--- src/rtl/approx_error_monitor.sv ---
// approx_error_monitor: accumulates error metrics over a stream of
// (golden, approximate) primary-output word pairs. The metrics are error
// count, Hamming distance, absolute numeric error and worst-case error.
// Results are held in DONE until the next run is started.
module approx_error_monitor #(
  parameter int PO_W  = 2,
  parameter int CNT_W = 16
) (
  input  logic                  clk,
  input  logic                  rst,
  input  logic                  start,
  input  logic [CNT_W-1:0]      num_vec,
  input  logic                  in_valid,
  output logic                  in_ready,
  input  logic [PO_W-1:0]       gold,
  input  logic [PO_W-1:0]       approx,
  output logic                  busy,
  output logic                  done,
  output logic [CNT_W-1:0]      vec_count,
  output logic [CNT_W-1:0]      err_count,
  output logic [CNT_W-1:0]      bit_err_sum,
  output logic [CNT_W+PO_W-1:0] abs_err_sum,
  output logic [PO_W-1:0]       max_abs_err
);

  localparam int SUM_W = CNT_W + PO_W;

  typedef enum logic [1:0] {
    IDLE = 2'd0,
    RUN  = 2'd1,
    DONE = 2'd2
  } state_t;

  // |a - b| on unsigned operands, formed at PO_W+1 bits so the borrow is visible.
  function automatic logic [PO_W-1:0] abs_diff(input logic [PO_W-1:0] a,
                                               input logic [PO_W-1:0] b);
    logic [PO_W:0] d;
    d = {1'b0, a} - {1'b0, b};
    if (d[PO_W]) begin
      d = {(PO_W+1){1'b0}} - d;
    end else begin
      d = d;
    end
    return d[PO_W-1:0];
  endfunction

  // Number of set bits in an output-word difference.
  function automatic logic [CNT_W-1:0] popcount(input logic [PO_W-1:0] x);
    logic [CNT_W-1:0] c;
    c = {CNT_W{1'b0}};
    for (int i = 0; i < PO_W; i++) begin
      c = c + CNT_W'(x[i]);
    end
    return c;
  endfunction

  // Counter-width add that sticks at all-ones instead of wrapping.
  function automatic logic [CNT_W-1:0] sat_add_cnt(input logic [CNT_W-1:0] a,
                                                   input logic [CNT_W-1:0] b);
    logic [CNT_W:0] s;
    s = {1'b0, a} + {1'b0, b};
    if (s[CNT_W]) begin
      return {CNT_W{1'b1}};
    end else begin
      return s[CNT_W-1:0];
    end
  endfunction

  // Sum-width add that sticks at all-ones instead of wrapping.
  function automatic logic [SUM_W-1:0] sat_add_sum(input logic [SUM_W-1:0] a,
                                                   input logic [SUM_W-1:0] b);
    logic [SUM_W:0] s;
    s = {1'b0, a} + {1'b0, b};
    if (s[SUM_W]) begin
      return {SUM_W{1'b1}};
    end else begin
      return s[SUM_W-1:0];
    end
  endfunction

  state_t            state_r, state_s;
  logic [CNT_W-1:0]  num_vec_r, num_vec_s;
  logic [CNT_W-1:0]  vec_r, vec_s;
  logic [CNT_W-1:0]  err_r, err_s;
  logic [CNT_W-1:0]  bit_r, bit_s;
  logic [SUM_W-1:0]  abs_r, abs_s;
  logic [PO_W-1:0]   max_r, max_s;
  logic [PO_W-1:0]   diff_s;
  logic              mismatch_s;

  assign diff_s     = abs_diff(gold, approx);
  assign mismatch_s = (gold != approx);

  // Next-state and metric update: start handling in IDLE/DONE, accepts in RUN.
  always_comb begin
    state_s   = state_r;
    num_vec_s = num_vec_r;
    vec_s     = vec_r;
    err_s     = err_r;
    bit_s     = bit_r;
    abs_s     = abs_r;
    max_s     = max_r;
    case (state_r)
      IDLE, DONE: begin
        if (start) begin
          vec_s = {CNT_W{1'b0}};
          err_s = {CNT_W{1'b0}};
          bit_s = {CNT_W{1'b0}};
          abs_s = {SUM_W{1'b0}};
          max_s = {PO_W{1'b0}};
          if (num_vec != {CNT_W{1'b0}}) begin
            num_vec_s = num_vec;
            state_s   = RUN;
          end else begin
            state_s   = DONE;
          end
        end else begin
          state_s = state_r;
        end
      end
      RUN: begin
        if (in_valid) begin
          vec_s = sat_add_cnt(vec_r, {{(CNT_W-1){1'b0}}, 1'b1});
          err_s = sat_add_cnt(err_r, {{(CNT_W-1){1'b0}}, mismatch_s});
          bit_s = sat_add_cnt(bit_r, popcount(gold ^ approx));
          abs_s = sat_add_sum(abs_r, {{CNT_W{1'b0}}, diff_s});
          if (diff_s > max_r) begin
            max_s = diff_s;
          end else begin
            max_s = max_r;
          end
          if (vec_s == num_vec_r) begin
            state_s = DONE;
          end else begin
            state_s = RUN;
          end
        end else begin
          state_s = RUN;
        end
      end
      default: begin
        state_s = IDLE;
      end
    endcase
  end

  // State and metric registers; reset discards any partial run.
  always_ff @(posedge clk) begin
    if (rst) begin
      state_r   <= IDLE;
      num_vec_r <= {CNT_W{1'b0}};
      vec_r     <= {CNT_W{1'b0}};
      err_r     <= {CNT_W{1'b0}};
      bit_r     <= {CNT_W{1'b0}};
      abs_r     <= {SUM_W{1'b0}};
      max_r     <= {PO_W{1'b0}};
    end else begin
      state_r   <= state_s;
      num_vec_r <= num_vec_s;
      vec_r     <= vec_s;
      err_r     <= err_s;
      bit_r     <= bit_s;
      abs_r     <= abs_s;
      max_r     <= max_s;
    end
  end

  assign in_ready    = (state_r == RUN);
  assign busy        = (state_r == RUN);
  assign done        = (state_r == DONE);
  assign vec_count   = vec_r;
  assign err_count   = err_r;
  assign bit_err_sum = bit_r;
  assign abs_err_sum = abs_r;
  assign max_abs_err = max_r;

endmodule

--- config.mk ---
export PLATFORM = ihp-sg13g2
export DESIGN_NAME = approx_error_monitor
export DESIGN_NICKNAME = d
export VERILOG_FILES = /design/src/rtl/approx_error_monitor.sv
export SDC_FILE = /design/constraint.sdc
export NUM_CORES = 1
export LEC_CHECK = 0
export BUFFER_PORTS_ARGS = -buffer_cell sg13g2_buf_2
export CORE_MARGIN = 20
export CORE_UTILIZATION = 25
export CTS_BUF_LIST = sg13g2_buf_16
export DETAILED_ROUTE_END_ITERATION = 7
export GPL_ROUTABILITY_DRIVEN = 0
export PLACE_DENSITY = 0.42
export SLEW_MARGIN = 20
export SYNTH_ARGS = -nofsm -noshare
export SYNTH_HDL_FRONTEND = slang
export SYNTH_SLANG_ARGS = --single-unit
--- constraint.sdc ---
create_clock -name clk -period 2.1 [get_ports clk]
set_clock_uncertainty 0.2 [all_clocks]
set_input_delay 0.105 -clock clk [delete_from_list [all_inputs] [get_ports clk]]
set_output_delay 0.105 -clock clk [all_outputs]
set_load 0.01 [all_outputs]
-- Word level (Yosys, flattened, before mapping)
Index checks and enable logic that the tools add are counted.
- register bits: 86
- latch bits: 0
- bits in writable memories: 0
- bits in read-only memories: 0
- input port bits: 24
- output and inout port bits: 71
- memories: 0
- add/sub/neg operators: 7
- multipliers: 0
- div/mod/pow operators: 0
- $lt $le $gt $ge: 1
- equal/unequal tests: 7
- shifts and indexed selects: 0
- multiplexer cells: 26
- bitwise gates (word level): 1
- reduce and logical (&&, ||, !) cells: 7
- operator list (cell ; number):
    2-to-1 mux 16 bit ; 9
    one-hot mux 16 bit (2 select lines) ; 3
    2-to-1 mux 18 bit ; 3
    one-hot mux 18 bit (2 select lines) ; 1
    adder 18 x 2 -> 19 bit ; 1
    adder 16 x 1 -> 17 bit ; 1
    adder 16 x 1 -> 17 bit, second input constant ; 1
    adder 16 x 2 -> 17 bit ; 1
    equality test 16 bit ; 1
    2-to-1 mux 2 bit ; 8
    nonzero test 16 bit ; 1
    one-hot mux 2 bit (2 select lines) ; 2
    AND reduction 3 bit ; 2
    != test 2 bit, second input constant ; 2
    AND reduction 4 bit ; 1
    subtractor 2 x 2 -> 3 bit ; 1
    adder 1 x 1 -> 2 bit ; 1
    equality test 2 x 1 -> 1 bit, second input constant ; 1
    equality test 2 bit, second input constant ; 1
    > comparator 2 bit ; 1
    zero test 2 bit ; 1
    != test 2 x 1 -> 1 bit, second input constant ; 1
    != test 2 bit ; 1
    nonzero test 2 bit ; 1
    3 further kinds ; 3

-- Depth between registers and ports, before layout
Gate-level depths: netlist of run 1.
- word-level depth: 8
- depth in mapped cells: 10
- depth with buffers taken out: 7

-- Worst setup path after synthesis of run 1
OpenSTA, ideal clock, no wires.
- path type: register to register
- start: register vec_r[1] (netlist: vec_count[1])
- end: register state_r[1]
- data arrival time: 1.617 ns
- required time: 1.783 ns
- path slack: 0.166 ns
- stages on the path, launching flop included: 10
- path buffers: 2
- period minus slack after synthesis: 1.934 ns
- cells stage by stage: dfrbpq_1 -> buf_1 -> nand4_1 -> buf_1 -> nor4_2 -> a21oi_1 -> nor4_1 -> and4_1 -> and4_1 -> a21o_1
- cells in the longest elaborated chain, start to end: 8
- ends and longest elaborated chain (element ; RTL line ; RTL):
    start: declaration ; 83 ; logic [CNT_W-1:0] vec_r, vec_s;
    start signal: assignment ; 152 ; vec_r <= {CNT_W{1'b0}};
    start signal: assignment ; 160 ; vec_r <= vec_s;
    adder 16 x 1 -> 17 bit ; 61 ; s = {1'b0, a} + {1'b0, b};
    2-to-1 mux 16 bit ; 62 ; if (s[CNT_W]) begin
    2-to-1 mux 16 bit ; 122 ; if (in_valid) begin
    2-to-1 mux 16 bit ; 103 ; case (state_r)
    equality test 16 bit ; 132 ; if (vec_s == num_vec_r) begin
    2-to-1 mux 2 bit ; 132 ;
    2-to-1 mux 2 bit ; 122 ;
    one-hot mux 2 bit (2 select lines) ; 103 ;
    end signal: assignment ; 158 ; state_r <= state_s;
    end: declaration ; 81 ; state_t state_r, state_s;
Every way passes these cells. The select of a mux whose other input is x is not followed.
A chain may end at the register's enable or synchronous reset.

-- Worst setup path after layout of run 1
Same ends and word-level chain as after synthesis.

==> metrics.yaml, run 1 <==
clock_network:
  insertion_delay_ns: 0.23
  clock_sinks: 86
  cts.clk_slew.worst_paths_ns: 0.03
  cts_buffers: 17
  clockBufferDepth: 2
  htreeDepth: 4
  cts_tree: "built"
  cts_root_buffer: "buf_16"
  cts.repair.resized: 0
floorplan:
  rows: 53
  die_x_um: 244.9
  nWellTaps: 0
  boundaryPins: 95
  die_y_um: 244.9
  start_util_pct: 25.61
  core_mm2: 0.04097
  dieArea_mm2: 0.05995
yosys:
  synthCells: 745
  synth_top_area_cell: "dfrbpq_1"
  synth_area_leaders: "dfrbpq_1 (40%), o21ai_1 (8.5%), a21oi_1 (4.9%)"
  synth-compound-area-share_pct: 18.19
  yosys.area_share.simple_pct: 29.33
  yosys_warnings: 1
  synth.distinct_cells: 35
  synth_seq_area_share_pct: 40.16
  synthFlopType: "dfrbpq_1"
  syn_area_per_cell_um2: 14.08
  synth_xor_xnor_area_share_pct: 1.660
  synth_top_area_share_pct: 40.16
  ys_seq_elements: 86
  synth_mux_area_share_pct: 2.940
  synth_comb_area_leader: "simple AND/OR/NAND/NOR gates"
  synth_area_mm2: 0.01049
timing:
  fmax_mhz: 511.3
  fin_crit_sh_pct: 93.13
  tightest_slew_ns: 0.3558
  finalSetupViolCount: 0
  drv_fanout: 1
  finalHoldViolCount: 0
  slew_violations: 0
  period_needed_ns: 1.956
  rsz0062_at_grt: "no"
  maxSlewHeadroom_pct: 85.81
route:
  drtIter0Drc: 237
  wire_per_inst_um: 27.83
  ant_nets: 0
  num_vias: 5875
  vias_per_cell: 5.869
  wl_mm: 27.86
  drc: 0
  first_pass_iters: 4
final_layout:
  diodes: 0
  layout-drive-gt1-share_pct: 12.89
  final_nets: 1017
  final_cell_mix: "o21ai_1 (98), buf_2 (98), dfrbpq_1 (86), tiehi (86), buf_1 (86)"
  multiInputGateArea_mm2: 0.005469
  nFillCells: 2787
  area_growth_syn_to_layout_pct: 26.43
  seq_area_mm2: 0.004213
  finalInstanceArea_mm2: 0.01326
global_route:
  grt_pass1_wl_mm: 42.31
  grt_max_degree: 17
  grt_pass1_vias: 5907
  gr-usage-all-layers_pct: 6.211
  grt-ovfl-total: 0
  grt_antenna_before_repair: 0
outcome:
  outcome: "finished with violations"
  violations: "max-fanout violations"
critical_path:
  r2r.worst_path.cells: 10
  critPathKind: "reg2reg"
  cpPeakStageDelay_ns: 0.30
  worstPathRequired_ns: 2.00
  crit_path_cell_trace: "buf_1 -> and4_1 -> nand4_1 -> buf_2 -> buf_1 -> xnor2_1 -> a221oi_1 -> a221oi_1 -> and4_1 -> a21o_1"
  crit_slowest_cell: "and4_1"
  cp.arrival_ns: 1.85
  endpoint_kind: "flip-flop"
  crit_fanout: 7
  worstSetupStartpointType: "flip-flop"
placement:
  hpwl_mm: 21.95
  placed_area_mm2: 0.01211
  io_buffers: 94
power_and_ir_drop:
  cellPowerDensity_mw_per_mm2: 327.2
  peakVddDrop_mv: 3.413
  p_leak_nw: 1780
  p_total_w: 0.004340
worst_hold_path:
  hold_depth: 4
  hold_class: "in2reg"
run:
  drv_cap: 0
-- logic make-up (layout without fill, tap and decap cells) --
logic type                after synthesis  in the layout
AOI/OAI and AO/OA                     195            195
and+or+nand+nor                       323            323
muxes                                  17             17
other                                   1             86
xor gates and xnor gates               12             12
buffers and inverters                 111            282
DFF                                    86             86
-- report_power, final --
part	internal, W	switching [W]	total [W]
combinational	0.000140	0.000185	0.000324
sequential	0.00225	0.0000201	0.00227
clock	0.00118	0.000559	0.00174
total	0.00357	0.000764	0.00434
-- final cells by class --
class / count / area share [%]
inverters: 50 / 2.052
clock inverters: 10 / 0.4104
multi-input cells: 547 / 41.23
repair buffers: 205 / 14.02
tie cells: 86 / 4.706
clock buffers: 17 / 5.814
flip-flops and latches: 86 / 31.76
-- routing by layer --
metal	vias up	wire, µm	share of wire (%)	track usage (%)
Metal1	3110	-	-	-
Metal2	2655	13480	48	14.23
Metal3	110	13540	49	10.92
Metal4	0	832	3.0	0
Metal5	-	0	0	0
-- cells in the mapped netlist, types with 2 or more instances --
| library cell | instances |
|---|---|
| xor2_1 | 5 |
| nand3_1 | 37 |
| nand2b_1 | 15 |
| or4_1 | 9 |
| nor4_2 | 7 |
| buf_4 | 2 |
| nor2_1 | 53 |
| mux2_1 | 17 |
| o21ai_1 | 98 |
| a21oi_2 | 2 |
| a21o_1 | 9 |
| and3_1 | 6 |
| xnor2_1 | 7 |
| a221oi_1 | 12 |
| buf_8 | 2 |
| inv_1 | 50 |
| nor4_1 | 10 |
| nand3b_1 | 5 |
| or3_1 | 2 |
| and4_1 | 15 |
| buf_1 | 55 |
| dfrbpq_1 | 86 |
| nor3_1 | 17 |
| or2_1 | 7 |
| nand2_1 | 56 |
| a22oi_1 | 17 |
| a21oi_1 | 57 |
| and2_1 | 23 |
| nor2b_1 | 31 |
| nand4_1 | 28 |
-- critical path: cells and delay by family, from the launching register on --
kind / cells / cell delay [ns]
simple gates: 3 / 0.65
buf+inv: 3 / 0.37
compound gates: 3 / 0.33
flops: 1 / 0.20
xor+xnor: 1 / 0.08
-- through the flow --
step / setup WS (ns) / setup TNS (ns) / instances / hold slack (ns) / util, %
2_1_floorplan: 0.1664 / 0 / 830 / 0.07780 / -
3_3_place_gp: -0.01467 / -0.04740 / 952 / 0.1181 / 29.55
3_5_place_dp: 0.002259 / 0 / 952 / 0.1158 / 29.55
4_1_cts: 0.02093 / 0 / 997 / 0.1241 / 32.28
5_1_grt: 0.002632 / 0 / 1001 / 0.08763 / 32.38
6_report: 0.1442 / 0 / 1001 / 0.1062 / 32.38
-- sequential cells by signal, summed over array words and instances (netlist names) --
signal       flops
err_count       16
bit_err_sum     16
state_r          2
abs_err_sum     18
num_vec_r       16
vec_count       16
max_abs_err      2
-- final timing paths --
| check | from | to | slack [ns] |
|---|---|---|---|
| max | vec_count[1] | state_r[1] | 0.14 |
| min | in_valid | abs_err_sum[7] | 0.11 |
| max reg2reg | vec_count[1] | state_r[1] | 0.14 |
| min reg2reg | bit_err_sum[4] | bit_err_sum[4] | 0.12 |
-- timing repair --
action / CTS / global route
hold buffers: 18 / 0
setup endpoints to repair: 0 / 2
endpoints found under the hold margin: 19 / 0
setup buffers: 0 / 4
Note: power is estimated with default switching activity, not from simulation.
==> run 2, diff against run 1 <==
==> constraint.sdc (replaced) <==
create_clock -name clk -period 2.1 [get_ports clk]
set_clock_uncertainty 0.2 [all_clocks]
set_input_delay 0.21 -clock clk [delete_from_list [all_inputs] [get_ports clk]]
set_output_delay 0.21 -clock clk [all_outputs]
set_load 0.01 [all_outputs]
==> run 2 against run 1 <==
  * The flow still finishes with violations (max-fanout violations)
  * Critical path depth decreased by 1
  * Combinational power is 6% lower
  * Hold slack worse by 0.050 ns
  * Sequential power hardly changed
  * First-iteration DRC count is 4.6% lower
==> metrics.yaml, run 2 (synthesis results as in run 1) <==
outcome:
  outcome: "finished with violations"
  violations: "max-fanout violations"
route:
  wl_mm: 27.22  # -2.3%
  drc: 0  # unchanged
  drtIter0Drc: 226  # -4.6%
  ant_nets: 0  # unchanged
  first_pass_iters: 4  # unchanged
  vias_per_cell: 5.788  # -1.4%
  num_vias: 5724  # -2.6%
  wire_per_inst_um: 27.52  # -1.1%
clock_network:
  clock_sinks: 86  # unchanged
  cts_tree: "built"
  insertion_delay_ns: 0.22  # about the same
  cts.repair.resized: 0  # unchanged
  cts.clk_slew.worst_paths_ns: 0.03  # about the same
  clockBufferDepth: 2  # unchanged
  cts_buffers: 17  # unchanged
  cts_root_buffer: "buf_16"
  htreeDepth: 4  # unchanged
  cts_setup_buffers: 0  # unchanged
critical_path:
  crit_path_cell_trace: "nand4_1 -> buf_1 -> nor3_2 -> mux2_1 -> a221oi_1 -> a221oi_1 -> buf_1 -> and2_1 -> a221oi_1"
  cpPeakStageDelay_ns: 0.26  # -0.04 ns
  critPathTopFamily: "simple AND/OR/NAND/NOR gates"
  endpoint_kind: "flip-flop"
  worstPathRequired_ns: 1.97  # -0.03 ns
  cp.arrival_ns: 1.76  # -0.09 ns
  crit_fanout: 8  # +1
  crit_slowest_cell: "dfrbpq_1"
  crit_top_cell: "a221oi_1"
  path_buf_inv: 2  # -1
  worstSetupStartpointType: "flip-flop"
  critPathKind: "reg2reg"
timing:
  finalHoldViolCount: 0  # unchanged
  slew_violations: 0  # unchanged
  rsz0062_at_grt: "no"
  fmax_mhz: 531.2  # +3.9%
  drv_fanout: 1  # unchanged
  fin_crit_sh_pct: 89.65  # -3.5 points
  tightest_slew_ns: 0.4290  # +0.07324 ns
  fin_tns_setup_ns: 0  # unchanged
  maxSlewHeadroom_pct: 82.89  # -2.9 points
  holdWs_ns: 0.05587  # -0.05032 ns
  finalSetupViolCount: 0  # unchanged
  worst_slack_ns: 0.2175  # +0.07324 ns
  period_needed_ns: 1.883  # -0.07324 ns
placement:
  place_ws_ns: 0.06468  # +0.06242 ns
  hpwl_mm: 22.15  # +0.93%
  placed_cells: 961  # +0.95%
  io_buffers: 94  # unchanged
power_and_ir_drop:
  p_int_w: 0.003561  # -0.40%
  p_comb_share_pct: 7.0  # -0.5 points
  peakVddDrop_mv: 7.430  # +120%
  switching_share_pct: 17.79  # +0.20 points
  p_leak_nw: 1791  # +0.59%
  cellPowerDensity_mw_per_mm2: 333.0  # +1.8%
  p_seq_share_pct: 52.5  # about the same
  p_clk_share_pct: 40.5  # +0.4 points
  switching_power_w: 0.0007711  # +0.97%
  p_total_w: 0.004334  # -0.16%
floorplan:
  core_mm2: 0.04097  # unchanged
  start_util_pct: 25.61  # unchanged
  die_x_um: 244.9  # unchanged
  die_y_um: 244.9  # unchanged
  rows: 53  # unchanged
  nWellTaps: 0  # unchanged
  dieArea_mm2: 0.05995  # unchanged
  boundaryPins: 95  # unchanged
final_layout:
  diodes: 0  # unchanged
  final_nets: 1005  # -1.2%
  layout_commonest_cell: "buf_2"
  nFillCells: 2802  # +0.54%
  final_cell_mix: "buf_2 (102), o21ai_1 (98), buf_1 (88)"
  layout-drive-gt1-share_pct: 13.35  # +0.46 points
  area_growth_syn_to_layout_pct: 24.04
  stdcell_count: 989  # -1.2%
  largest_register_ffs: 18  # unchanged
global_route:
  grt_antenna_before_repair: 0  # unchanged
  grt_max_degree: 17  # unchanged
  gr-usage-all-layers_pct: 6.041  # -0.17 points
  grt_pass1_wl_mm: 41.46  # -2.0%
  grt-ovfl-total: 0  # unchanged
  grt_pass1_vias: 5968  # +1.0%
worst_hold_path:
  hold_class: "in2reg"
run:
  drv_cap: 0  # unchanged
[run 2: changes by cell type in the layout (fill, tap and decap cells not counted), sizes merged]
| cell | change |
|---|---|
| dlygate4sd3 | -17 |
| buf | +5 |
[run 2: final cells by class]
class | count | area [µm²] | share of cell area [%]
repair buffers | 193 | 1609 | 12.37
inverters | 50 | 272.2 | 2.091
multi-input cells | 547 | 5469 | 42.02
clock inverters | 10 | 54.43 | 0.4183
clock buffers | 17 | 771.1 | 5.926
tie cells | 86 | 624.2 | 4.796
flip-flops and latches | 86 | 4213 | 32.38
[run 2: metrics by stage]
stage / util (%) / instance area [µm²]
5_1_grt: 31.77 / 13010
2_1_floorplan: - / 11110
6_report: 31.77 / 13010
3_3_place_gp: 29.71 / 12170
3_5_place_dp: 29.71 / 12170
4_1_cts: 31.77 / 13010
[run 2: timing repair]
action,4_1_cts,5_1_grt
endpoints found under the hold margin,1,0
endpoints found under the setup margin,0,1
hold buffers,1,0
[run 2: final timing paths]
| path | startpoint | end | slack [ns] | cells past startpoint |
|---|---|---|---|---|
| worst min-delay path | num_vec[2] | num_vec_r[2] | 0.06 | 3 |
| worst min register to register | bit_err_sum[15] | bit_err_sum[15] | 0.12 | 2 |
| worst max-delay path | vec_count[0] | state_r[0] | 0.22 | 9 |
| worst max register to register | vec_count[0] | state_r[0] | 0.22 | 9 |
[run 2: power groups by stage]
stage / sequential, W / combinational [W] / clock (W)
CTS: 0.00227 / 0.000308 / 0.00179
finish: 0.00227 / 0.000305 / 0.00175
global placement: 0.00229 / 0.000306 / 0
floorplan: 0.00228 / 0.000201 / 0
global route: 0.00228 / 0.000342 / 0.00185
detailed placement: 0.00229 / 0.000306 / 0
[run 2: tightest hold or removal path: stages]
cell	delay [ns]
buf_2	0.06
mux2_1	0.10
nor2b_1	0.07
[run 2: per-layer routing]
metal / global-route usage (%) / vias to the layer above / wire length, µm
Metal5: 0 / - / 0
Metal4: 0.05781 / 0 / 420
Metal3: 10.73 / 54 / 13480
Metal2: 13.64 / 2592 / 13310
Metal1: - / 3078 / -
